This design was run with a modified .lib file in place of the original IHP SG13G2 PDK's. Gate delays, capacitances and power were changed (see the excerpt below), so these are not the results of the original IHP SG13G2. The PDK's .lef, .gds and wire RC files are unchanged.

<file path="config.mk">
export PLATFORM = ihp-sg13g2
export DESIGN_NAME = if_stage_mt
export DESIGN_NICKNAME = d
export VERILOG_FILES = /design/src/rtl/if_mt_pkg.sv /design/src/rtl/if_stage_mt_rr_arbiter.sv /design/src/rtl/if_stage_mt.sv
export SDC_FILE = /design/constraint.sdc
export NUM_CORES = 1
export LEC_CHECK = 0
export ABC_AREA = 0
export ABC_CLOCK_PERIOD_IN_PS = 4500
export BUFFER_PORTS_ARGS = -buffer_cell sg13g2_buf_2
export CORE_UTILIZATION = 30
export DETAILED_ROUTE_END_ITERATION = 10
export GPL_TIMING_DRIVEN = 0
export HOLD_SLACK_MARGIN = 0.1
export LIB_FILES = /design/modified/sg13g2_stdcell_typ_1p20V_25C.lib
export SETUP_SLACK_MARGIN = 0.02
export SYNTH_ARGS = -nofsm -noshare
export SYNTH_HDL_FRONTEND = slang
export SYNTH_SLANG_ARGS = --single-unit
</file>
<file path="constraint.sdc">
create_clock -name clock -period 4.5 [get_ports clock]
set_input_delay 0 -clock clock [delete_from_list [all_inputs] [get_ports clock]]
set_output_delay 0 -clock clock [all_outputs]
set_load 0.02 [all_outputs]
</file>
<file path="src/rtl/if_mt_pkg.sv">
`default_nettype none
// ============================================================================
//  Module      : if_mt_pkg
//  Description : Shared widths, packet type and line alignment helper for the
//                multi-thread fetch stage.
//  Revision    : 1.0
// ============================================================================
package if_mt_pkg;

    localparam int MAX_XLEN        = 128;
    localparam int DEF_NUM_THREADS = 2;
    localparam int DEF_INST_W      = 32;
    localparam int DEF_LINE_W      = 64;

    function automatic int tid_width(input int n);
        return (n <= 1) ? 1 : $clog2(n);
    endfunction

    function automatic int fetch_width(input int line_w, input int inst_w);
        return line_w / inst_w;
    endfunction

    localparam int TID_W   = tid_width(DEF_NUM_THREADS);
    localparam int FETCH_W = fetch_width(DEF_LINE_W, DEF_INST_W);

    typedef struct packed {
        logic [FETCH_W*DEF_INST_W-1:0] inst;
        logic [FETCH_W-1:0]            valid;
        logic [TID_W-1:0]              tid;
        logic [63:0]                   pc;
    } fetch_packet_t;

    // Clears the byte-offset-within-line bits of an address.
    function automatic logic [MAX_XLEN-1:0] line_align(input logic [MAX_XLEN-1:0] addr,
                                                       input int off_bits);
        logic [MAX_XLEN-1:0] mask;
        mask = '1;
        mask = mask << off_bits;
        return addr & mask;
    endfunction

endpackage
`default_nettype wire

</file>
<file path="src/rtl/if_stage_mt_rr_arbiter.sv">
`default_nettype none
// ============================================================================
//  Module      : rr_arbiter
//  Description : Combinational round-robin arbiter; search starts one past ptr.
//  Revision    : 1.0
// ============================================================================
module rr_arbiter #(
    parameter int NUM_THREADS = 2,
    parameter int TID_W       = 1
)(
    input  logic [NUM_THREADS-1:0] req,
    input  logic [TID_W-1:0]       ptr,
    output logic [NUM_THREADS-1:0] grant,
    output logic [TID_W-1:0]       grant_idx,
    output logic                   any_grant
);

    logic [2*NUM_THREADS-1:0] w_dbl;
    logic [NUM_THREADS-1:0]   w_rot;
    int                       w_idx;

    assign w_dbl = {req, req};

    always_comb begin
        w_rot     = NUM_THREADS'(w_dbl >> ((int'(ptr) + 1) % NUM_THREADS));
        w_idx     = 0;
        any_grant = 1'b0;
        for (int i = 0; i < NUM_THREADS; i++) begin
            if (!any_grant && w_rot[i]) begin
                any_grant = 1'b1;
                w_idx     = (int'(ptr) + 1 + i) % NUM_THREADS;
            end
        end
        grant_idx = TID_W'(w_idx);
        grant     = any_grant ? (NUM_THREADS'(1) << w_idx) : '0;
    end

endmodule
`default_nettype wire

</file>
<file path="src/rtl/if_stage_mt.sv">
`default_nettype none
// ============================================================================
//  Module      : if_stage_mt
//  Description : Round-robin multi-thread instruction fetch stage with
//                per-thread redirect/stall, global stall and packet flush.
//  Revision    : 1.0
// ============================================================================
module if_stage_mt
    import if_mt_pkg::*;
#(
    parameter int               NUM_THREADS = 2,
    parameter int               XLEN        = 64,
    parameter int               INST_W      = 32,
    parameter int               LINE_W      = 64,
    parameter logic [XLEN-1:0]  RESET_PC    = '0
)(
    input  logic                                          clock,
    input  logic                                          reset,
    input  logic [NUM_THREADS-1:0]                        thread_active,
    input  logic [NUM_THREADS-1:0]                        branch_taken,
    input  logic [NUM_THREADS*XLEN-1:0]                   target_pc,
    input  logic [NUM_THREADS-1:0]                        thread_stall,
    input  logic                                          global_stall,
    input  logic [NUM_THREADS-1:0]                        mem_hazard_stall,
    input  logic [LINE_W-1:0]                             Imem2proc_data,
    input  logic                                          Imem2proc_valid,
    output logic [XLEN-1:0]                               proc2Imem_addr,
    output logic [NUM_THREADS*XLEN-1:0]                   next_PC_out,
    output logic [fetch_width(LINE_W, INST_W)*INST_W-1:0] inst_out,
    output logic [fetch_width(LINE_W, INST_W)-1:0]        inst_valid,
    output logic [tid_width(NUM_THREADS)-1:0]             out_tid,
    output logic [XLEN-1:0]                               out_pc
);

    localparam int              c_FETCH_W    = fetch_width(LINE_W, INST_W);
    localparam int              c_TID_W      = tid_width(NUM_THREADS);
    localparam int              c_LINE_BYTES = LINE_W / 8;
    localparam int              c_OFF_BITS   = $clog2(c_LINE_BYTES);
    localparam int              c_INST_BYTES = INST_W / 8;
    localparam logic [XLEN-1:0] c_LINE_INC   = XLEN'(c_LINE_BYTES);

    logic [XLEN-1:0]             r_pc [NUM_THREADS];
    logic [c_TID_W-1:0]          r_rr_ptr;
    logic [c_FETCH_W*INST_W-1:0] r_inst;
    logic [c_FETCH_W-1:0]        r_valid;
    logic [c_TID_W-1:0]          r_tid;
    logic [XLEN-1:0]             r_out_pc;

    logic [NUM_THREADS-1:0]      w_eligible;
    logic [NUM_THREADS-1:0]      w_req;
    logic [NUM_THREADS-1:0]      w_grant_oh;
    logic [c_TID_W-1:0]          w_grant_idx;
    logic                        w_any_grant;
    logic [c_TID_W-1:0]          w_next_ptr;
    logic [c_TID_W-1:0]          w_sel_idx;
    logic [XLEN-1:0]             w_sel_pc;
    logic [XLEN-1:0]             w_sel_aligned;
    logic [c_OFF_BITS-1:0]       w_byte_off;
    logic [c_FETCH_W-1:0]        w_slot_valid;
    logic                        w_fire;

    // A redirected thread is excluded so its stale PC is never fetched.
    assign w_eligible = thread_active & ~thread_stall & ~mem_hazard_stall & ~branch_taken;
    assign w_req      = global_stall ? '0 : w_eligible;

    rr_arbiter #(
        .NUM_THREADS (NUM_THREADS),
        .TID_W       (c_TID_W)
    ) u_arb (
        .req       (w_req),
        .ptr       (r_rr_ptr),
        .grant     (w_grant_oh),
        .grant_idx (w_grant_idx),
        .any_grant (w_any_grant)
    );

    assign w_next_ptr    = (int'(r_rr_ptr) == NUM_THREADS - 1) ? '0 : r_rr_ptr + 1'b1;
    assign w_sel_idx     = w_any_grant ? w_grant_idx : w_next_ptr;
    assign w_sel_pc      = r_pc[w_sel_idx];
    assign w_sel_aligned = XLEN'(line_align(MAX_XLEN'(w_sel_pc), c_OFF_BITS));
    assign w_byte_off    = w_sel_pc[c_OFF_BITS-1:0];
    assign w_fire        = w_any_grant & Imem2proc_valid;

    // Slots before the PC's position in the line belong to earlier code.
    always_comb begin
        w_slot_valid = '0;
        for (int i = 0; i < c_FETCH_W; i++) begin
            w_slot_valid[i] = (i >= (int'(w_byte_off) / c_INST_BYTES));
        end
    end

    always_ff @(posedge clock) begin
        if (reset) begin
            for (int t = 0; t < NUM_THREADS; t++) begin
                r_pc[t] <= RESET_PC;
            end
            r_rr_ptr <= c_TID_W'(NUM_THREADS - 1);
            r_inst   <= '0;
            r_valid  <= '0;
            r_tid    <= '0;
            r_out_pc <= '0;
        end else begin
            for (int t = 0; t < NUM_THREADS; t++) begin
                if (branch_taken[t]) begin
                    r_pc[t] <= target_pc[t*XLEN +: XLEN];
                end else if (w_fire && w_grant_oh[t]) begin
                    r_pc[t] <= w_sel_aligned + c_LINE_INC;
                end
            end
            if (w_fire) begin
                r_rr_ptr <= w_grant_idx;
            end
            if (!global_stall) begin
                if (w_fire) begin
                    r_inst   <= Imem2proc_data;
                    r_tid    <= w_grant_idx;
                    r_out_pc <= w_sel_pc;
                    r_valid  <= w_slot_valid;
                end else begin
                    r_valid  <= '0;
                end
            end
            // Flush wins over both hold and a fresh packet.
            if (branch_taken[r_tid]) begin
                r_valid <= '0;
            end
        end
    end

    for (genvar t = 0; t < NUM_THREADS; t++) begin : g_pc_out
        assign next_PC_out[t*XLEN +: XLEN] = r_pc[t];
    end

    assign proc2Imem_addr = w_sel_aligned;
    assign inst_out       = r_inst;
    assign inst_valid     = r_valid;
    assign out_tid        = r_tid;
    assign out_pc         = r_out_pc;

endmodule
`default_nettype wire

</file>
<file path="ihp-sg13g2_excerpts/config.mk">
# From ihp-sg13g2/config.mk (excerpt)
# The design's config.mk overrides what is set with ?=.
export DONT_USE_CELLS += \
sg13g2_lgcp_1 \
sg13g2_sighold \
sg13g2_slgcp_1 \
sg13g2_dfrbp_2
export CORE_MARGIN ?= 17.5
export PLACE_DENSITY ?= 0.65
export MIN_ROUTING_LAYER    ?= Metal2
export MAX_ROUTING_LAYER    ?= Metal5
</file>
<file path="ihp-sg13g2_excerpts/tech.lef">
# From ihp-sg13g2/lef/sg13g2_tech.lef (excerpt)
LAYER Metal2
  TYPE ROUTING ;
  DIRECTION VERTICAL ;
  PITCH 0.48 ;
  WIDTH 0.20 ;
END Metal2
LAYER Metal3
  TYPE ROUTING ;
  DIRECTION HORIZONTAL ;
  PITCH 0.42 ;
  WIDTH 0.20 ;
END Metal3
LAYER Metal4
  TYPE ROUTING ;
  DIRECTION VERTICAL ;
  PITCH 0.48 ;
  WIDTH 0.20 ;
END Metal4
LAYER Metal5
  TYPE ROUTING ;
  DIRECTION HORIZONTAL ;
  PITCH 0.42 ;
  WIDTH 0.20 ;
END Metal5
# From ihp-sg13g2/lef/sg13g2_stdcell.lef (excerpt)
SITE CoreSite
  CLASS CORE ;
  SIZE 0.48 BY 3.78 ;
END CoreSite
</file>
<file path="ihp-sg13g2_excerpts/setRC.tcl">
# From ihp-sg13g2/setRC.tcl (excerpt)
# Resistance in kohm and capacitance in pF, per um of wire. Final timing uses extracted values instead.
set_layer_rc -layer Metal2 -resistance 2.53519E-03 -capacitance 1.69121E-04
set_layer_rc -layer Metal3 -resistance 1.54329E-03 -capacitance 1.82832E-04
set_layer_rc -layer Metal4 -resistance 6.31424E-04 -capacitance 1.66454E-04
set_layer_rc -layer Metal5 -resistance 6.84051E-04 -capacitance 8.57431E-05
set_wire_rc -signal -resistance 2.07259E-03 -capacitance 1.73072E-04
set_wire_rc -clock -resistance 2.48603E-03 -capacitance 1.44812E-04
</file>
<file path="ihp-sg13g2_excerpts/modified/cells.lib">
/* modified .lib (not the original values) */
/* An excerpt, not the whole library; the values are the modified ones that the flow read. Cells:
   for some kinds of gate, the type with the most instances after synthesis of run 1. Some cells of
   the worst setup path after synthesis of run 1 are included. Some of that path's arcs have their
   delay table, with only the index points near the path's slews and loads. Of an arc's conditions,
   only those that set its delay on the path are kept. Further tables are examples, with their first
   few index points only. Other cells, attributes and tables are omitted. */
/* /design/modified/sg13g2_stdcell_typ_1p20V_25C.lib (modified) */
library (sg13g2_stdcell_typ_1p20V_25C) {
  delay_model : table_lookup;
  capacitive_load_unit (1,pf);
  leakage_power_unit : "1pW";
  time_unit : "1ns";
  voltage_unit : "1V";
  nom_voltage : 1.2;
  power_lut_template (POWER_7x7ds1) {
    variable_1 : input_transition_time;
    variable_2 : total_output_net_capacitance;
  }
  lu_table_template (TIMING_DELAY_7x7ds1) {
    variable_1 : input_net_transition;
    variable_2 : total_output_net_capacitance;
  }
  power_lut_template (passive_POWER_7x1ds1) {
    variable_1 : input_transition_time;
  }
  cell (sg13g2_a21oi_1) {
    area : 9.072;
    cell_leakage_power : 111.043;
    pin (Y) {
      direction : "output";
      function : "!((A1*A2)+B1)";
      timing () {
        related_pin : "A1";
        timing_sense : negative_unate;
        timing_type : combinational;
        cell_rise (TIMING_DELAY_7x7ds1) {
          index_1 ("0.0186, 0.0966");
          index_2 ("0.001, 0.0234, 0.039");
          values ( \
            "0.0666125, 0.253758, 0.381605", \
            "0.10316, 0.29985, 0.428299" \
          );
        }
      }
    }
    pin (A1) {
      direction : "input";
      capacitance : 0.00268239;
    }
    pin (A2) {
      direction : "input";
      capacitance : 0.00271405;
    }
    pin (B1) {
      direction : "input";
      capacitance : 0.00256168;
    }
  }
  cell (sg13g2_and2_1) {
    area : 9.072;
    cell_leakage_power : 74.3094;
    pin (X) {
      direction : "output";
      function : "(A*B)";
    }
    pin (A) {
      direction : "input";
      capacitance : 0.00256799;
    }
    pin (B) {
      direction : "input";
      capacitance : 0.00256148;
    }
  }
  cell (sg13g2_and4_1) {
    area : 14.5152;
    pin (X) {
      direction : "output";
      function : "(A*B*C*D)";
      timing () {
        related_pin : "A";
        timing_sense : positive_unate;
        timing_type : combinational;
        cell_rise (TIMING_DELAY_7x7ds1) {
          index_1 ("0.0186, 0.0966, 0.174");
          index_2 ("0.001, 0.0234");
          values ( \
            "0.212774, 0.367735", \
            "0.269018, 0.425262", \
            "0.314955, 0.472914" \
          );
        }
      }
    }
    pin (A) {
      direction : "input";
      capacitance : 0.00239347;
    }
    pin (B) {
      direction : "input";
      capacitance : 0.00252075;
    }
    pin (C) {
      direction : "input";
      capacitance : 0.0025161;
    }
    pin (D) {
      direction : "input";
      capacitance : 0.00252414;
    }
  }
  cell (sg13g2_buf_1) {
    area : 7.2576;
    cell_leakage_power : 66.1902;
    pin (X) {
      direction : "output";
      function : "A";
    }
    pin (A) {
      direction : "input";
      capacitance : 0.00258026;
    }
  }
  cell (sg13g2_buf_8) {
    area : 23.5872;
    pin (X) {
      direction : "output";
      function : "A";
      timing () {
        related_pin : "A";
        timing_sense : positive_unate;
        timing_type : combinational;
        cell_fall (TIMING_DELAY_7x7ds1) {
          index_1 ("0.0186, 0.0966");
          index_2 ("0.001, 0.1872, 0.312");
          values ( \
            "0.120408, 0.245595, 0.313817", \
            "0.191378, 0.318876, 0.387212" \
          );
        }
      }
    }
    pin (A) {
      direction : "input";
      capacitance : 0.00976499;
    }
  }
  cell (sg13g2_dfrbpq_1) {
    area : 48.9888;
    cell_leakage_power : 602.409;
    pin (Q) {
      direction : "output";
      function : "IQ";
      timing () {
        related_pin : "CLK";
        timing_sense : non_unate;
        timing_type : rising_edge;
        cell_rise (TIMING_DELAY_7x7ds1) {
          index_1 ("0.0186, 0.0966");
          index_2 ("0.0234, 0.039, 0.0648");
          values ( \
            "0.367783, 0.439688, 0.558992", \
            "0.431105, 0.503202, 0.621912" \
          );
        }
      }
    }
    pin (CLK) {
      direction : "input";
      capacitance : 0.00321283;
      internal_power () {
        rise_power (passive_POWER_7x1ds1) {
          index_1 ("0.0186, 0.0966, 0.174");
          values ( \
            "0.0118201, 0.0114067, 0.011435" \
          );
        }
      }
    }
    pin (D) {
      direction : "input";
      capacitance : 0.00164676;
    }
    pin (RESET_B) {
      direction : "input";
      capacitance : 0.00590053;
    }
    ff (IQ,IQN) {
      clear : "RESET_B'";
      clocked_on : "CLK";
      next_state : "D";
    }
  }
  cell (sg13g2_inv_1) {
    area : 5.4432;
    cell_leakage_power : 52.2927;
    pin (Y) {
      direction : "output";
      function : "!(A)";
      timing () {
        related_pin : "A";
        timing_sense : negative_unate;
        timing_type : combinational;
        cell_rise (TIMING_DELAY_7x7ds1) {
          index_1 ("0.0186, 0.0966, 0.174");
          index_2 ("0.001, 0.0234");
          values ( \
            "0.0417463, 0.172341", \
            "0.0808618, 0.258579", \
            "0.100402, 0.326891" \
          );
        }
      }
    }
    pin (A) {
      direction : "input";
      capacitance : 0.00364166;
    }
  }
  cell (sg13g2_mux2_1) {
    area : 18.144;
    cell_leakage_power : 157.657;
    pin (X) {
      direction : "output";
      function : "(!S*A0)+(S*A1)";
      timing () {
        related_pin : "S";
        timing_sense : negative_unate;
        timing_type : combinational;
        when : "(A0 * !A1)";
        cell_fall (TIMING_DELAY_7x7ds1) {
          index_1 ("0.0966, 0.174, 0.3294");
          index_2 ("0.001, 0.0234, 0.039");
          values ( \
            "0.239069, 0.330816, 0.381202", \
            "0.26864, 0.360223, 0.410816", \
            "0.311057, 0.402771, 0.453225" \
          );
        }
      }
      internal_power () {
        related_pin : "S";
        rise_power (POWER_7x7ds1) {
          index_1 ("0.0186, 0.0966");
          index_2 ("0.001, 0.0234, 0.039");
          values ( \
            "0.0130705, 0.0136186, 0.0136582", \
            "0.012939, 0.0134593, 0.0135434" \
          );
        }
      }
    }
    pin (A0) {
      direction : "input";
      capacitance : 0.00264152;
    }
    pin (A1) {
      direction : "input";
      capacitance : 0.00274038;
    }
    pin (S) {
      direction : "input";
      capacitance : 0.00479779;
    }
  }
  cell (sg13g2_nand2_1) {
    area : 7.2576;
    cell_leakage_power : 54.4346;
    pin (Y) {
      direction : "output";
      function : "!(A*B)";
    }
    pin (A) {
      direction : "input";
      capacitance : 0.00294365;
    }
    pin (B) {
      direction : "input";
      capacitance : 0.00303768;
    }
  }
  cell (sg13g2_nand4_1) {
    area : 10.8864;
    pin (Y) {
      direction : "output";
      function : "!(A*B*C*D)";
      timing () {
        related_pin : "B";
        timing_sense : negative_unate;
        timing_type : combinational;
        cell_fall (TIMING_DELAY_7x7ds1) {
          index_1 ("0.0186, 0.0966");
          index_2 ("0.001, 0.0234, 0.039");
          values ( \
            "0.100425, 0.351369, 0.52386", \
            "0.136917, 0.396527, 0.569864" \
          );
        }
      }
    }
    pin (A) {
      direction : "input";
      capacitance : 0.00292845;
    }
    pin (B) {
      direction : "input";
      capacitance : 0.00307055;
    }
    pin (C) {
      direction : "input";
      capacitance : 0.00308965;
    }
    pin (D) {
      direction : "input";
      capacitance : 0.00305933;
    }
  }
  cell (sg13g2_nor2_1) {
    area : 7.2576;
    cell_leakage_power : 73.8019;
    pin (Y) {
      direction : "output";
      function : "!(A+B)";
      internal_power () {
        related_pin : "B";
        rise_power (POWER_7x7ds1) {
          index_1 ("0.0186, 0.0966, 0.174");
          index_2 ("0.001, 0.0234");
          values ( \
            "0.00223291, 0.00265055", \
            "0.00214952, 0.00239736", \
            "0.00230356, 0.00237525" \
          );
        }
      }
    }
    pin (A) {
      direction : "input";
      capacitance : 0.00337515;
    }
    pin (B) {
      direction : "input";
      capacitance : 0.00324016;
    }
  }
  cell (sg13g2_nor4_1) {
    area : 10.8864;
    pin (Y) {
      direction : "output";
      function : "!(A+B+C+D)";
      timing () {
        related_pin : "B";
        timing_sense : negative_unate;
        timing_type : combinational;
        cell_rise (TIMING_DELAY_7x7ds1) {
          index_1 ("0.0186, 0.0966");
          index_2 ("0.001, 0.0234, 0.039");
          values ( \
            "0.125399, 0.426932, 0.633996", \
            "0.15372, 0.456641, 0.664381" \
          );
        }
      }
    }
    pin (A) {
      direction : "input";
      capacitance : 0.00331529;
    }
    pin (B) {
      direction : "input";
      capacitance : 0.00333333;
    }
    pin (C) {
      direction : "input";
      capacitance : 0.00329929;
    }
    pin (D) {
      direction : "input";
      capacitance : 0.00314417;
    }
  }
  cell (sg13g2_o21ai_1) {
    area : 9.072;
    cell_leakage_power : 89.9144;
    pin (Y) {
      direction : "output";
      function : "!((A1+A2)*B1)";
      timing () {
        related_pin : "B1";
        timing_sense : negative_unate;
        timing_type : combinational;
        when : "(!A1 * A2)";
        cell_rise (TIMING_DELAY_7x7ds1) {
          index_1 ("0.0186, 0.0966, 0.174");
          index_2 ("0.001, 0.0234");
          values ( \
            "0.0385306, 0.152679", \
            "0.0734882, 0.216466", \
            "0.0918931, 0.269672" \
          );
        }
      }
    }
    pin (A1) {
      direction : "input";
      capacitance : 0.00300068;
    }
    pin (A2) {
      direction : "input";
      capacitance : 0.00297313;
    }
    pin (B1) {
      direction : "input";
      capacitance : 0.00285657;
    }
  }
  cell (sg13g2_or2_1) {
    area : 9.072;
    cell_leakage_power : 120.64;
    pin (X) {
      direction : "output";
      function : "(A+B)";
    }
    pin (A) {
      direction : "input";
      capacitance : 0.00254281;
    }
    pin (B) {
      direction : "input";
      capacitance : 0.00236603;
    }
  }
  cell (sg13g2_or4_1) {
    area : 14.5152;
    pin (X) {
      direction : "output";
      function : "(A+B+C+D)";
      timing () {
        related_pin : "B";
        timing_sense : positive_unate;
        timing_type : combinational;
        cell_fall (TIMING_DELAY_7x7ds1) {
          index_1 ("0.0186, 0.0966");
          index_2 ("0.001, 0.0234, 0.039");
          values ( \
            "0.271987, 0.402387, 0.464243", \
            "0.311777, 0.442412, 0.504539" \
          );
        }
      }
    }
    pin (A) {
      direction : "input";
      capacitance : 0.00266549;
    }
    pin (B) {
      direction : "input";
      capacitance : 0.00257206;
    }
    pin (C) {
      direction : "input";
      capacitance : 0.00253832;
    }
    pin (D) {
      direction : "input";
      capacitance : 0.00245376;
    }
  }
  cell (sg13g2_tiehi) {
    area : 7.2576;
    cell_leakage_power : 41.8076;
    pin (L_HI) {
      direction : "output";
      function : "1";
    }
  }
  cell (sg13g2_xnor2_1) {
    area : 14.5152;
    cell_leakage_power : 153.866;
    pin (Y) {
      direction : "output";
      function : "!(A^B)";
      timing () {
        related_pin : "A";
        timing_sense : non_unate;
        timing_type : combinational;
        cell_rise (TIMING_DELAY_7x7ds1) {
          index_1 ("0.0186, 0.0966, 0.174");
          index_2 ("0.001, 0.0234, 0.039");
          values ( \
            "0.0734347, 0.25166, 0.373068", \
            "0.110616, 0.295087, 0.416987", \
            "0.133714, 0.332595, 0.455548" \
          );
        }
      }
    }
    pin (A) {
      direction : "input";
      capacitance : 0.00680237;
    }
    pin (B) {
      direction : "input";
      capacitance : 0.00615686;
    }
  }
}
</file>
# results with the modified .lib
# Cells and area after synthesis of run 1, for the excerpt's cell types
[synth_cells_by_type] cell_type="dfrbpq_1" count=260 area_um2=12737.1
[synth_cells_by_type] cell_type="nor2_1" count=203 area_um2=1473.3
[synth_cells_by_type] cell_type="nand2_1" count=200 area_um2=1451.5
[synth_cells_by_type] cell_type="buf_1" count=182 area_um2=1320.9
[synth_cells_by_type] cell_type="a21oi_1" count=156 area_um2=1415.2
[synth_cells_by_type] cell_type="mux2_1" count=143 area_um2=2594.6
[synth_cells_by_type] cell_type="o21ai_1" count=96 area_um2=870.9
[synth_cells_by_type] cell_type="inv_1" count=42 area_um2=228.6
[synth_cells_by_type] cell_type="or2_1" count=40 area_um2=362.9
[synth_cells_by_type] cell_type="and2_1" count=25 area_um2=226.8
[synth_cells_by_type] cell_type="nand4_1" count=24 area_um2=261.3
[synth_cells_by_type] cell_type="xnor2_1" count=22 area_um2=319.3
[synth_cells_by_type] cell_type="buf_8" count=16 area_um2=377.4
[synth_cells_by_type] cell_type="nor4_1" count=14 area_um2=152.4
[synth_cells_by_type] cell_type="and4_1" count=9 area_um2=130.6
[synth_cells_by_type] cell_type="or4_1" count=6 area_um2=87.1
[synth_cells_by_type] cell_type="tiehi" count=1 area_um2=7.3
[synth_cells_by_type] cell_type="types not in the excerpt (22)" count=435 area_um2=4642.6
[synth_cells_by_type] cell_type="total" count=1874 area_um2=28659.8

# Slew, load and delay along the worst setup path after synthesis of run 1
# Ideal clock, no wire load.
[synth_path_start] path_type="reg-to-reg" launch_clk_at_ns=0.0000
[synth_arcs] cell_type="dfrbpq_1" arc="CLK->Q" edge_in_out="rise->rise" input_transition_ns=0.0000 fanout=2 load_pF=0.0299 arc_delay_ns=0.3828 out_arrival_ns=0.3828
[synth_arcs] cell_type="buf_8" arc="A->X" edge_in_out="rise->rise" input_transition_ns=0.2146 fanout=6 load_pF=0.0167 arc_delay_ns=0.2561 out_arrival_ns=0.6388
[synth_arcs] cell_type="and4_1" arc="A->X" edge_in_out="rise->rise" input_transition_ns=0.0599 fanout=1 load_pF=0.0030 arc_delay_ns=0.2567 out_arrival_ns=0.8955
[synth_arcs] cell_type="buf_2" arc="A->X" edge_in_out="rise->rise" input_transition_ns=0.0797 fanout=3 load_pF=0.0095 arc_delay_ns=0.1882 out_arrival_ns=1.0838
[synth_arcs] cell_type="nand4_1" arc="B->Y" edge_in_out="rise->fall" input_transition_ns=0.0647 fanout=1 load_pF=0.0040 arc_delay_ns=0.1568 out_arrival_ns=1.2405
[synth_arcs] cell_type="buf_4" arc="A->X" edge_in_out="fall->fall" input_transition_ns=0.1315 fanout=5 load_pF=0.0151 arc_delay_ns=0.2312 out_arrival_ns=1.4717
[synth_arcs] cell_type="or4_1" arc="B->X" edge_in_out="fall->fall" input_transition_ns=0.0589 fanout=1 load_pF=0.0026 arc_delay_ns=0.3019 out_arrival_ns=1.7736
[synth_arcs] cell_type="mux2_1" arc="A0->X" edge_in_out="fall->fall" input_transition_ns=0.0618 fanout=1 load_pF=0.0040 arc_delay_ns=0.1736 out_arrival_ns=1.9471
[synth_arcs] cell_type="buf_4" arc="A->X" edge_in_out="fall->fall" input_transition_ns=0.0583 fanout=6 load_pF=0.0326 arc_delay_ns=0.1979 out_arrival_ns=2.1450
[synth_arcs] cell_type="buf_8" arc="A->X" edge_in_out="fall->fall" input_transition_ns=0.0773 fanout=10 load_pF=0.0478 arc_delay_ns=0.2058 out_arrival_ns=2.3507
[synth_arcs] cell_type="nor4_1" arc="B->Y" edge_in_out="fall->rise" input_transition_ns=0.0669 fanout=1 load_pF=0.0048 arc_delay_ns=0.1948 out_arrival_ns=2.5455
[synth_arcs] cell_type="mux2_1" arc="S->X" edge_in_out="rise->fall" input_transition_ns=0.1677 fanout=1 load_pF=0.0028 arc_delay_ns=0.2735 out_arrival_ns=2.8190
[synth_arcs] cell_type="o21ai_1" arc="B1->Y" edge_in_out="fall->rise" input_transition_ns=0.0494 fanout=1 load_pF=0.0016 arc_delay_ns=0.0559 out_arrival_ns=2.8749
[synth_capture] arrival_ns=2.8749 required_ns=4.2675 slack_ns=1.3926

# results with the modified .lib
==> results of run 1 <==
sequential cells by signal, summed over array words and instances, names as in the netlist:
register and cells:
inst_out 64, inst_valid 2, out_pc 64, out_tid 1, r_pc 128, r_rr_ptr 1
kinds of logic (layout without fill, tap and decap cells):
logic type | count (synthesis) | in the layout | share of synthesized area, %
other | 2 | 263 | 0.05065
buffers and inverters | 329 | 1218 | 10.32
AO/OA/AOI/OAI | 348 | 348 | 11.93
AND/OR/NAND/NOR | 762 | 762 | 22.67
multiplexers | 144 | 144 | 9.123
XOR/XNOR | 29 | 29 | 1.469
flip-flops | 260 | 260 | 44.44
synth_stat cells (2+ instances only):
cell / count
sg13g2_a21o_1: 21
sg13g2_a21oi_1: 156
sg13g2_a221oi_1: 14
sg13g2_a22oi_1: 61
sg13g2_and2_1: 25
sg13g2_and3_1: 14
sg13g2_and3_2: 2
sg13g2_and4_1: 9
sg13g2_buf_1: 182
sg13g2_buf_16: 4
sg13g2_buf_2: 64
sg13g2_buf_4: 16
sg13g2_buf_8: 16
sg13g2_dfrbpq_1: 260
sg13g2_inv_1: 42
sg13g2_inv_2: 5
sg13g2_mux2_1: 143
sg13g2_nand2_1: 200
sg13g2_nand2b_1: 20
sg13g2_nand3_1: 53
sg13g2_nand3b_1: 8
sg13g2_nand4_1: 24
sg13g2_nor2_1: 203
sg13g2_nor2_2: 2
sg13g2_nor2b_1: 25
sg13g2_nor3_1: 106
sg13g2_nor3_2: 5
sg13g2_nor4_1: 14
sg13g2_nor4_2: 2
sg13g2_o21ai_1: 96
sg13g2_or2_1: 40
sg13g2_or3_1: 3
sg13g2_or4_1: 6
sg13g2_xnor2_1: 22
sg13g2_xor2_1: 7
timing repair:
item,4_1_cts,5_1_grt
setup buffers,5,5
setup endpoints to repair,232,41
cloned,0,0
hold buffers,198,0
gates resized for setup,42,19
hold endpoints to repair,194,0
power breakdown:
group	internal, uW	switching (uW)
Clock	1510	895
Combinational	393	474
Sequential	3430	61.1
Total	5330	1430
stage by stage:
step | setup WS, ns | power (uW) | hold slack [ns] | setup TNS, ns
detailed placement | -3.062 | 4273 | 0.3106 | -448.62
finish | 0.1891 | 6766 | 0.2222 | 0
floorplan | 1.393 | 3914 | 0.1713 | 0
global route | 0.02610 | 6914 | 0.1704 | 0
CTS | 0.03477 | 6745 | 0.1313 | 0
global placement | 0.9225 | 4236 | 0.3029 | 0
per-layer routing:
layer,up-vias,track usage [%],share of wire [%]
Metal2,8696,29.62,46
Metal1,8541,-,-
Metal5,-,0.2443,0.62
Metal3,846,23.24,48
Metal4,45,1.026,5.7
worst max-delay path: stages (launching register included):
cell and delay [ns]:
sg13g2_dfrbpq_1 0.32, sg13g2_inv_2 0.13, sg13g2_or4_1 0.35, sg13g2_buf_4 0.19, sg13g2_a22oi_1 0.19, sg13g2_buf_8 0.25, sg13g2_buf_16 0.20, sg13g2_buf_16 0.19
sg13g2_buf_16 0.19, sg13g2_buf_16 0.20, sg13g2_buf_8 0.21, sg13g2_buf_16 0.20, sg13g2_buf_8 0.22, sg13g2_mux2_2 0.37, sg13g2_buf_1 0.19, sg13g2_buf_2 0.24
cell type report:
type	count	share of cell area, %
multi-input combinational	1283	30.84
sequential	260	30.29
timing repair buffer	849	21.90
buffer	272	6.485
clock buffer	49	5.286
tie	263	4.539
inverter	47	0.6343
clock inverter	1	0.02589
worst min-delay path by stage:
stage	start	endpoint	slack [ns]	cells after the start
floorplan	Imem2proc_data[0]	inst_out[0]	0.17	2
global placement	Imem2proc_data[53]	inst_out[53]	0.30	3
detailed placement	Imem2proc_data[39]	inst_out[39]	0.31	3
CTS	reset	r_pc[1][18]	0.13	6
global route	reset	r_pc[1][18]	0.17	6
finish	branch_taken[0]	r_pc[0][16]	0.22	6
==> flow_results.org, run 1 <==
** Status
- Outcome :: complete, no violations

** STA
- The worst pin sits at a relative slew slack of 62.93%.
- Setup violations remaining at the end of the flow were counted as 0.
- Transition time of the tightest slew-check pin :: 0.9296 ns
- The final-report hold violation count came to 0.
- Final clock period utilization by the worst path :: 95.80%
- The number of pins exceeding their max-slew limit in the final report was 0.
- Worst clock skew :: 0.02627 ns
- Setup repair after global routing left no endpoint under its margin.
- Pins over their fanout limit :: 0
- The clock period could shrink to 4.311 ns.
- Highest attainable clock frequency :: 0.2320 GHz

** Route
- Dividing the detail-routed wire length by the instance count gives 41.66 microns.
- Average via count per standard cell :: 5.995
- Residual DRC :: 0
- For this block, wires on Metal2 add up to 57.37 mm.
- The count of nets left with antenna violations once routing finished came out at 0.
- The detailed router finished its first iteration with 1446 violations.
- Wires add up to 126.0 mm.
- In the detailed route, the total length drawn on Metal4 is 7.212 mm.
- Number of detailed-route iterations in the first pass :: 5
- Routed length on Metal3 :: 60.61 mm
- Across all layers, the routed design uses 18130 vias.

** CTS
- Clock Sinks :: 260
- Clock tree from TritonCTS :: built
- Buffer cell driving the clock tree root :: sg13g2_buf_16
- Maximum level of the CTS H-tree :: 3
- In this run the deepest clock path goes through 3 buffers.
- Clock Latency Late Sink :: 0.65 ns
- Clock tree synthesis inserted a total of 42 buffers.
- Clock slew at the register clock pins of the worst setup and hold paths :: 0.06 ns

** Cells and area
- Relative area change from synthesis to final layout :: 46.70%
- Registers take 12740 sq um.
- Summing all multi-input logic gate instances after layout gives 12970 sq um.
- Fraction of layout instances using a drive strength above 1 :: 23.51%
- Post-route design area :: 42050 sq um
- At the end of the flow, the number of nets in the layout was 3222.
- Most used cells in the layout excluding fill and tap cells :: sg13g2_buf_2, sg13g2_buf_1, sg13g2_dfrbpq_1, sg13g2_tiehi, sg13g2_nor2_1
- The finished layout holds 3024 standard cells, fillers aside.
- Once layout is complete, the utilization of the core stands at 44.50%.
- Leaving out fill and tap cells, the most frequent cell in the layout is sg13g2_buf_2.
- Antenna Diode Count :: 0
- Number of fillers in the final layout :: 5758

** Global routing
- The total overflow left after global routing is 0.
- Antenna violations before repair :: 1
- Entering global routing, the biggest net connects 9 pins.
- Total track usage :: 13.40%
- The first global-routing pass estimated 167.4 mm of wire.
- The via count of the first global-routing pass is 17780.

** Placed design
- The count of buffers added on input and output ports is 519.
- Cell Count Post-Placement :: 2776
- Total placed instance area :: 36150 sq um
- The wire-length estimate of the detail-placed layout is 101.8 mm.
- The congestion estimate from routability-driven global placement came to 0.5898.

** Synthesis
- Top post-synthesis cells by area :: sg13g2_dfrbpq_1, sg13g2_mux2_1, sg13g2_nor2_1
- The cell count after synthesis came out at 1874.
- Post-synth top area share :: 44.44%
- Proportion of synthesized chip area in sequential cells :: 44.44%
- Among all flip-flop cells after synthesis, the most frequent one is sg13g2_dfrbpq_1.
- In this run the mean area of a mapped cell was 15.29 sq um.
- The synthesized design contains 260 register bits.
- Netlist cell types :: 39
- Syn. warnings :: 1
- Summing every instance area after synthesis gives 28660 sq um.
- Most area-hungry cell type in the Yosys netlist :: sg13g2_dfrbpq_1

** Critical path
- The worst setup path is captured at an output port.
- Of all nets on the critical path, the largest fanout is 8.
- Startpoint Class :: flip-flop
- For flop-to-flop paths, the worst setup slack is 0.24 ns.
- The worst setup path is of the flip-flop to output port kind.
- Data on the critical path arrives at its endpoint at 4.31 ns.
- Worst R2R End :: r_pc[1][38]
- Crit path capture :: proc2Imem_addr[25]
- Endpoint required time on the critical path :: 4.50 ns
- The startpoint identified for the worst register-to-register timing path is r_rr_ptr.
- Tracing the worst setup path back leads to its startpoint at r_rr_ptr.
- Reg2Reg Depth :: 11

** Die
- Starting density of the core :: 30.33%
- Tap Count :: 0
- Floorplan die height :: 344.1 microns
- In this run the count of I/O pins placed on the die edge is 527.
- Number of placement rows :: 81
- DIE AREA :: 118400 sq um
- The core region is 94500 sq um.
- The die is 344.1 microns wide.

** Power
- Peak ir drop on the vdd network :: 5817 uV
- Leakage dissipation :: 2.598 uW
- Power density over the cells :: 160.9 nW/um^2

** Hold path
- In this run the worst hold path is classified as primary input to flip-flop.

** Run
- Across the run, the number of max-cap violations was 0.
Note: power is estimated with default switching activity, not from simulation.
==> inputs of run 2 (changes only) <==
Settings changed: REMOVE_ABC_BUFFERS set to 1.
# results with the modified .lib
==> run 2 against run 1 <==
Maximum frequency is 0.69% higher. Critical path depth is 1 lower. Clock skew is 0.014 ns lower. Cell count is 6.7% lower. Register-to-register slack worse by 0.02 ns. Clock-buffer cell count stayed put. First-iteration DRC count is 22% lower. Critical endpoint is now r_pc[0][63]. Highest routed layer unchanged.
==> flow_results.org, run 2 (synthesis gave the netlist of run 1 again) <==
** STA
- Max-Slew Margin vs Limit :: 70.10%
- Pins over their fanout limit :: 0
- Setup repair after global routing left no endpoint under its margin.
- At the pin with the least slew margin, the transition time is 0.7497 ns.
- Total setup violations reported at the end of the flow :: 0
- Static timing analysis puts the maximum clock frequency at 0.2336 GHz.
- Worst clock skew :: 0.01197 ns
- Final clock period utilization by the worst path :: 95.14%
- The number of pins exceeding their max-slew limit in the final report came to 0.
- Hold timing on the final database bottoms out at a slack of 0.2713 ns.
- The final-report hold violation count is 0.
- For the final routed database, the setup TNS stands at 0 ns.
- Final Critical Period :: 4.281 ns

** Die
- The floorplan step defined a die boundary enclosing 118400 sq um.
- In this run the vertical extent of the chip is 344.1 microns.
- The total area inside the core boundary comes to 94500 sq um.
- The initialized floorplan defines 81 standard-cell rows.
- For this configuration, the core starts out at a cell density of 30.33%.
- 527 I/O pins were placed.
- Measured along the x axis, the die boundary spans 344.1 microns.
- Tap insertion was completed with 0 tapcells.

** CTS
- Clock-pin slew was measured on the worst setup and hold paths at 0.06 ns.
- In this run the deepest clock path goes through 3 buffers.
- The H-tree was split into 3 levels.
- CTS Buf Count :: 42
- The tree built by TritonCTS fans out to 260 sinks.
- The clock reaches the later pin of the worst-skew pair after 0.64 ns.
- The tree is rooted in a sg13g2_buf_16.
- Clock tree from TritonCTS :: built

** Cells and area
- Fin nets :: 3018
- The library cell used most frequently in the layout, excluding fill and tap cells, is sg13g2_buf_2.
- The register with the most flip-flops in the final layout is r_pc.
- Post-Route Utilization :: 42.07%
- Fraction of layout instances using a drive strength above 1 :: 22.70%
- The register with the most flip-flops in the layout has 128 of them.
- Relative area change from synthesis to final layout :: 38.70%
- 0 antenna diodes ended up in the layout.
- Most used cells in the layout excluding fill and tap cells :: sg13g2_buf_2, sg13g2_dfrbpq_1, sg13g2_tiehi, sg13g2_nor2_1, sg13g2_nand2_1

** Global routing
- The total overflow left after global routing is 0.
- The first global-routing pass estimated 146.9 mm of wire.
- Maximum number of pins on one net before global-route repair :: 9
- Total track usage :: 11.17%
- The via count of the first global-routing pass was 17060.
- The initial antenna violation count came to 0.

** Power
- In this run, flip-flops and latches consume 52.6% of the power.
- The analysis attributes to net switching a power of 1356 uW.
- Switching portion of total power :: 20.42%
- Comb pwr share :: 11.1%
- Power density over the cells :: 167.1 nW/um^2
- Power Internal :: 5282 uW
- Peak ir drop on the vdd network :: 2205 uV
- Share of power burned in the clock network :: 36.3%
- Leakage dissipation :: 2.695 uW

** Placed design
- After legalization and detailed placement, the total HPWL measured 83.12 mm.
- Port Buffers :: 523
- At the end of routability-driven placement, the weighted congestion stood at 0.5767.

** Route
- Number of routed nets with antenna violations :: 0
- Before antenna repair, the detailed router went through 5 iterations.
- For this block, the routed nets add up to 105.1 mm of wire.
- Average via count per standard cell :: 6.004
- Number of DRC violations after detailed-routing iteration 0 :: 1135
- Total number of vias :: 16930
- Mean routed wirelength per cell :: 37.27 microns
- Residual DRC :: 0

** Critical path
- Startpoint Class :: flip-flop
- Endpoint required time on the critical path :: 4.94 ns
- On the critical path, the stage with the largest delay is an instance of sg13g2_mux2_2.
- Endpoint kind of the worst setup timing path :: flip-flop
- Arrival time at the worst endpoint :: 4.72 ns
- The worst setup path is of the flip-flop to flip-flop kind.
- Along the worst path, the maximum fanout reaches 8.
- Max stage delay on crit path :: 0.40 ns
- The signal on the critical path passes through inv_2 > or4_1 > a22oi_1 > buf_8 > buf_8 > buf_4 > buf_2 > buf_4 > mux2_2 > nor2_2 > buf_8 > buf_4 > and4_1 > nor3_1.

** Status
- The flow ran to the end, and the final reports show no timing, DRC or antenna violations.

** Hold path
- Min-Delay Path Class :: primary input to flip-flop

** Run
- # Max-Cap Violations :: 0
[run 2: cell types whose count changed in the layout (fill, tap and decap cells not counted)]
cell / before / now
sg13g2_inv_1: 41 / 42
sg13g2_mux2_1: 135 / 142
sg13g2_buf_16: 61 / 49
sg13g2_buf_8: 22 / 6
sg13g2_buf_4: 18 / 15
sg13g2_buf_1: 289 / 148
sg13g2_mux2_2: 9 / 2
sg13g2_buf_2: 582 / 550
sg13g2_inv_2: 6 / 5
[run 2: worst paths after layout]
path | start | endpoint | slack [ns] | depth (start not counted)
worst max register to register | r_rr_ptr | r_pc[0][63] | 0.22 | 14
worst min register to register | out_pc[1] | out_pc[1] | 0.49 | 2
worst min-delay path | branch_taken[0] | r_pc[0][38] | 0.27 | 6
worst max-delay path | r_rr_ptr | r_pc[0][63] | 0.22 | 14
[run 2: per-stage QoR]
stage / power, uW / cells / setup slack (ns) / cell area [sq um]
after floorplan: 3916 / 1853 / -3.379 / 27860
after global placement: 4290 / 2376 / -11.86 / 32610
after detailed placement: 4163 / 2572 / -3.923 / 34030
after CTS: 6642 / 2820 / 0.01529 / 39700
after global routing: 6803 / 2820 / 0.01446 / 39760
final: 6641 / 2820 / 0.2185 / 39760
[run 2: metal layers]
| metal | part of all wire [%] | wire (microns) | GRT usage, % |
|---|---|---|---|
| Metal5 | 0.0067 | 7 | 0 |
| Metal3 | 45 | 47040 | 17.97 |
| Metal4 | 5.2 | 5431 | 0.4775 |
| Metal2 | 50 | 52620 | 27.05 |
[run 2: cell type report]
type	count	area, sq um
fill	5771	54740
multi-input combinational	1283	12950
sequential	260	12740
timing repair buffer	917	9656
clock buffer	49	2223
tie	263	1909
inverter	47	264.9
clock inverter	1	10.89
[run 2: critical path, delay by kind of cell, from the launching register on]
family / cells / cell delay [ns]
and+or+nand+nor: 4 / 0.99
AOI/OAI and AO/OA: 1 / 0.24
DFF: 1 / 0.32
buffers and inverters: 8 / 2.13
muxes: 1 / 0.40
[run 2: power groups by stage]
stage | Clock, uW | Sequential [uW] | Combinational, uW
floorplan | 0 | 3570 | 342
global placement | 0 | 3550 | 742
detailed placement | 0 | 3550 | 614
CTS | 2420 | 3490 | 728
global route | 2510 | 3500 | 791
finish | 2410 | 3490 | 737
[run 2: timing repair]
item                                    in CTS  in global routing
resized for setup                           59                 13
endpoints found under the setup margin     312                100
pin swaps                                    2                  0
hold buffers                               198                  0
hold endpoints to repair                   194                  0
setup buffers                                4                  0
==> inputs of run 3 (changes only) <==
Settings changed: MAX_ROUTING_LAYER set to Metal4.
# results with the modified .lib
==> run 3 against run 2 <==
Setup slack improved by 0.011 ns. Largest power group unchanged. Wire length about the same. Sequential share of layout area about the same. Clock skew down 0.0019 ns. Die area is the same. Via count increased by 0.16%.
==> flow_results.org, run 3 (synthesis gave the netlist of run 1 again) <==
** Status
- Outcome :: complete, no violations

** STA
- Max-Slew Margin vs Limit :: 71.20%
- Summed over all failing endpoints, the final setup total negative slack is 0 ns.
- Setup violations remaining at the end of the flow were counted as 0.
- Highest attainable clock frequency :: 0.2342 GHz
- Transition time of the tightest slew-check pin :: 0.7222 ns
- Pins over their fanout limit :: 0
- Dividing the final minimum period by the clock period gives 94.90%.
- Final Hold Viols :: 0
- Setup slack on the critical path of the routed design comes to 0.2295 ns.
- Unrepaired setup endpoints after global routing :: no
- The number of pins exceeding their max-slew limit in the final report was 0.
- Final Critical Period :: 4.270 ns
- Clock skew on the completed layout was measured at 0.01011 ns.

** Cells and area
- The filler cells instantiated in the layout total 5773.
- Post-Route Utilization :: 42.08%
- The register with the most flip-flops in the layout has 128 of them.
- More flip-flops sit in one register than any other, and that register is r_pc.
- The net count of the finished layout is 3018.
- Antenna Diode Count :: 0
- The post-route netlist has 22.70% of its cells at a drive strength greater than 1.
- The library cells used most frequently in the layout, excluding fill and tap cells, are sg13g2_buf_2, sg13g2_dfrbpq_1, sg13g2_tiehi, sg13g2_nor2_1, sg13g2_nand2_1.
- Relative area change from synthesis to final layout :: 38.72%
- Commonest non-fill, non-tap cell in the layout :: sg13g2_buf_2

** Critical path
- Library cell contributing the largest single delay on the critical path :: sg13g2_mux2_2
- Endpoint required time on the critical path :: 4.94 ns
- Endpoint kind of the worst setup timing path :: flip-flop
- Max stage delay on crit path :: 0.40 ns
- CP Max Fanout :: 8
- Type of the worst setup path :: flip-flop to flip-flop
- In this run the worst setup path begins at r_rr_ptr.
- Traced cell by cell, the critical path runs through inv_2 > or4_1 > a22oi_1 > buf_8 > buf_8 > buf_4 > buf_2 > buf_4 > mux2_2 > nor2_2 > buf_8 > buf_4 > and4_1 > nor3_1.
- The worst register-to-register path begins at r_rr_ptr.
- Reg2Reg Depth :: 14
- For the worst setup path, the data arrival time is 4.71 ns.
- Worst R2R End :: r_pc[0][63]
- Worst reg-to-reg setup slack :: 0.23 ns
- Startpoint Class :: flip-flop
- The critical path runs through a total of 14 cells.
- Family of cells with the greatest summed delay on the critical path :: buffers and inverters
- Combined buffer and inverter count along the critical path :: 8

** CTS
- In this run the clock root is driven by a sg13g2_buf_16.
- Clock Sinks :: 260
- TritonCTS built the clock tree.
- No sink is reached through more buffers than the 3 on the longest clock path.
- CTS Buf Count :: 42
- Clock Latency Late Sink :: 0.64 ns
- Clock slew at the register clock pins of the worst setup and hold paths :: 0.06 ns
- Maximum level of the CTS H-tree :: 3

** Global routing
- Total track usage :: 15.38%
- The first global-routing pass estimated 147.2 mm of wire.
- Antenna violations before repair :: 0
- Sum of overflow across all layers after global routing :: 0
- Metal3 GRT Util :: 17.97%
- Global routing consumed, on the Metal4 layer, 0.5238% of the routing resources.
- The via count of the first global-routing pass was 17190.
- For this run, global-route usage on Metal2 was measured as 27.01%.
- Entering global routing, the biggest net connects 9 pins.
- Metal2 is the most crowded layer.

** Die
- The core region is 94500 sq um.
- Num ports :: 527
- Die width :: 344.1 microns
- The floorplan step defined a die boundary enclosing 118400 sq um.
- Number of placement rows :: 81
- Measured along the y axis, the die boundary spans 344.1 microns.
- Starting density of the core :: 30.33%
- Tap Count :: 0

** Power
- Power Internal :: 5282 uW
- Power spent charging and discharging nets :: 1356 uW
- Peak ir drop on the vdd network :: 2216 uV
- Total chip power :: 6641 uW
- Per report_power, the combinational group accounts for 11.1% of the total.
- Leakage dissipation :: 2.694 uW
- Power density over the cells :: 167.0 nW/um^2
- In this run switching power makes up 20.42% of total power.
- The clock network burns 36.3% of the power.
- Sequential power share :: 52.6%

** Route
- After detailed routing, the total wire length is 105.1 mm.
- Number of routed nets with antenna violations :: 0
- Number of detailed-route iterations in the first pass :: 4
- After detailed routing, the average wire length per cell comes to 37.27 microns.
- After detailed routing, the number of vias per cell comes to 6.013.
- Detailed routing inserted a total of 16960 vias.
- Residual DRC :: 0
- Number of DRC violations after detailed-routing iteration 0 :: 1170

** Placed design
- Timing analysis after detailed placement gives a worst setup slack of -3.923 ns.
- Routability-driven placement finished with a final weighted congestion of 0.7245.
- After legalization and detailed placement, the total HPWL measured 83.12 mm.
- Port Buffers :: 523

** Hold path
- Start point of the worst min-delay path :: branch_taken[0]
- The min-delay analysis places its worst path in the category primary input to flip-flop.
- The worst hold path passes through 6 cells.
- The worst hold path terminates at r_pc[0][38].

** Run
- # Max-Cap Violations :: 0
==> run 3: repair_timing <==
action	4_1_cts	5_1_grt
setup endpoints to repair	312	102
endpoints found under the hold margin	194	0
gates resized for setup	59	14
hold buffers	198	0
gates cloned	0	0
pin swaps	2	0
setup buffers	4	0
==> run 3: final cells by class <==
class                   instances  area [sq um]  area share [%]
clock inverters                 1         10.89         0.02738
inverters                      47         264.9          0.6662
multi-input cells            1283         12950           32.58
flip-flops and latches        260         12740           32.03
repair buffers                917          9662           24.30
tie cells                     263          1909           4.801
clock buffers                  49          2223           5.590
==> run 3: worst max-delay path by stage <==
stage,end
2_1_floorplan,r_pc[0][50]
3_3_place_gp,r_pc[0][32]
3_5_place_dp,r_pc[0][63]
4_1_cts,r_pc[0][63]
5_1_grt,r_pc[0][63]
6_report,r_pc[0][63]
==> run 3: routing by layer <==
metal   routed length, microns  part of all wire (%)
Metal3                   47160                    45
Metal5                       0                     0
Metal4                    5420                   5.2
Metal2                   52530                    50
==> run 3: power by group through the flow <==
| stage | registers, uW | clock network, uW | logic [uW] |
|---|---|---|---|
| after floorplan | 3570 | 0 | 342 |
| after global placement | 3550 | 0 | 742 |
| after detailed placement | 3550 | 0 | 614 |
| after CTS | 3490 | 2420 | 728 |
| after global routing | 3500 | 2510 | 791 |
| final | 3500 | 2410 | 737 |
==> run 3: worst min-delay path, delay by kind of cell <==
family | cells | cell delay, ns
buf+inv | 2 | 0.56
simple gates | 2 | 0.10
compound gates | 2 | 0.21
==> run 3: metrics by stage <==
step           hold slack (ns)  cells  instance area, sq um
6_report                0.2703   2820                 39760
5_1_grt                 0.2788   2820                 39760
4_1_cts                 0.2437   2820                 39700
3_5_place_dp            0.3110   2572                 34030
3_3_place_gp            0.3041   2376                 32610
2_1_floorplan          0.08401   1853                 27860
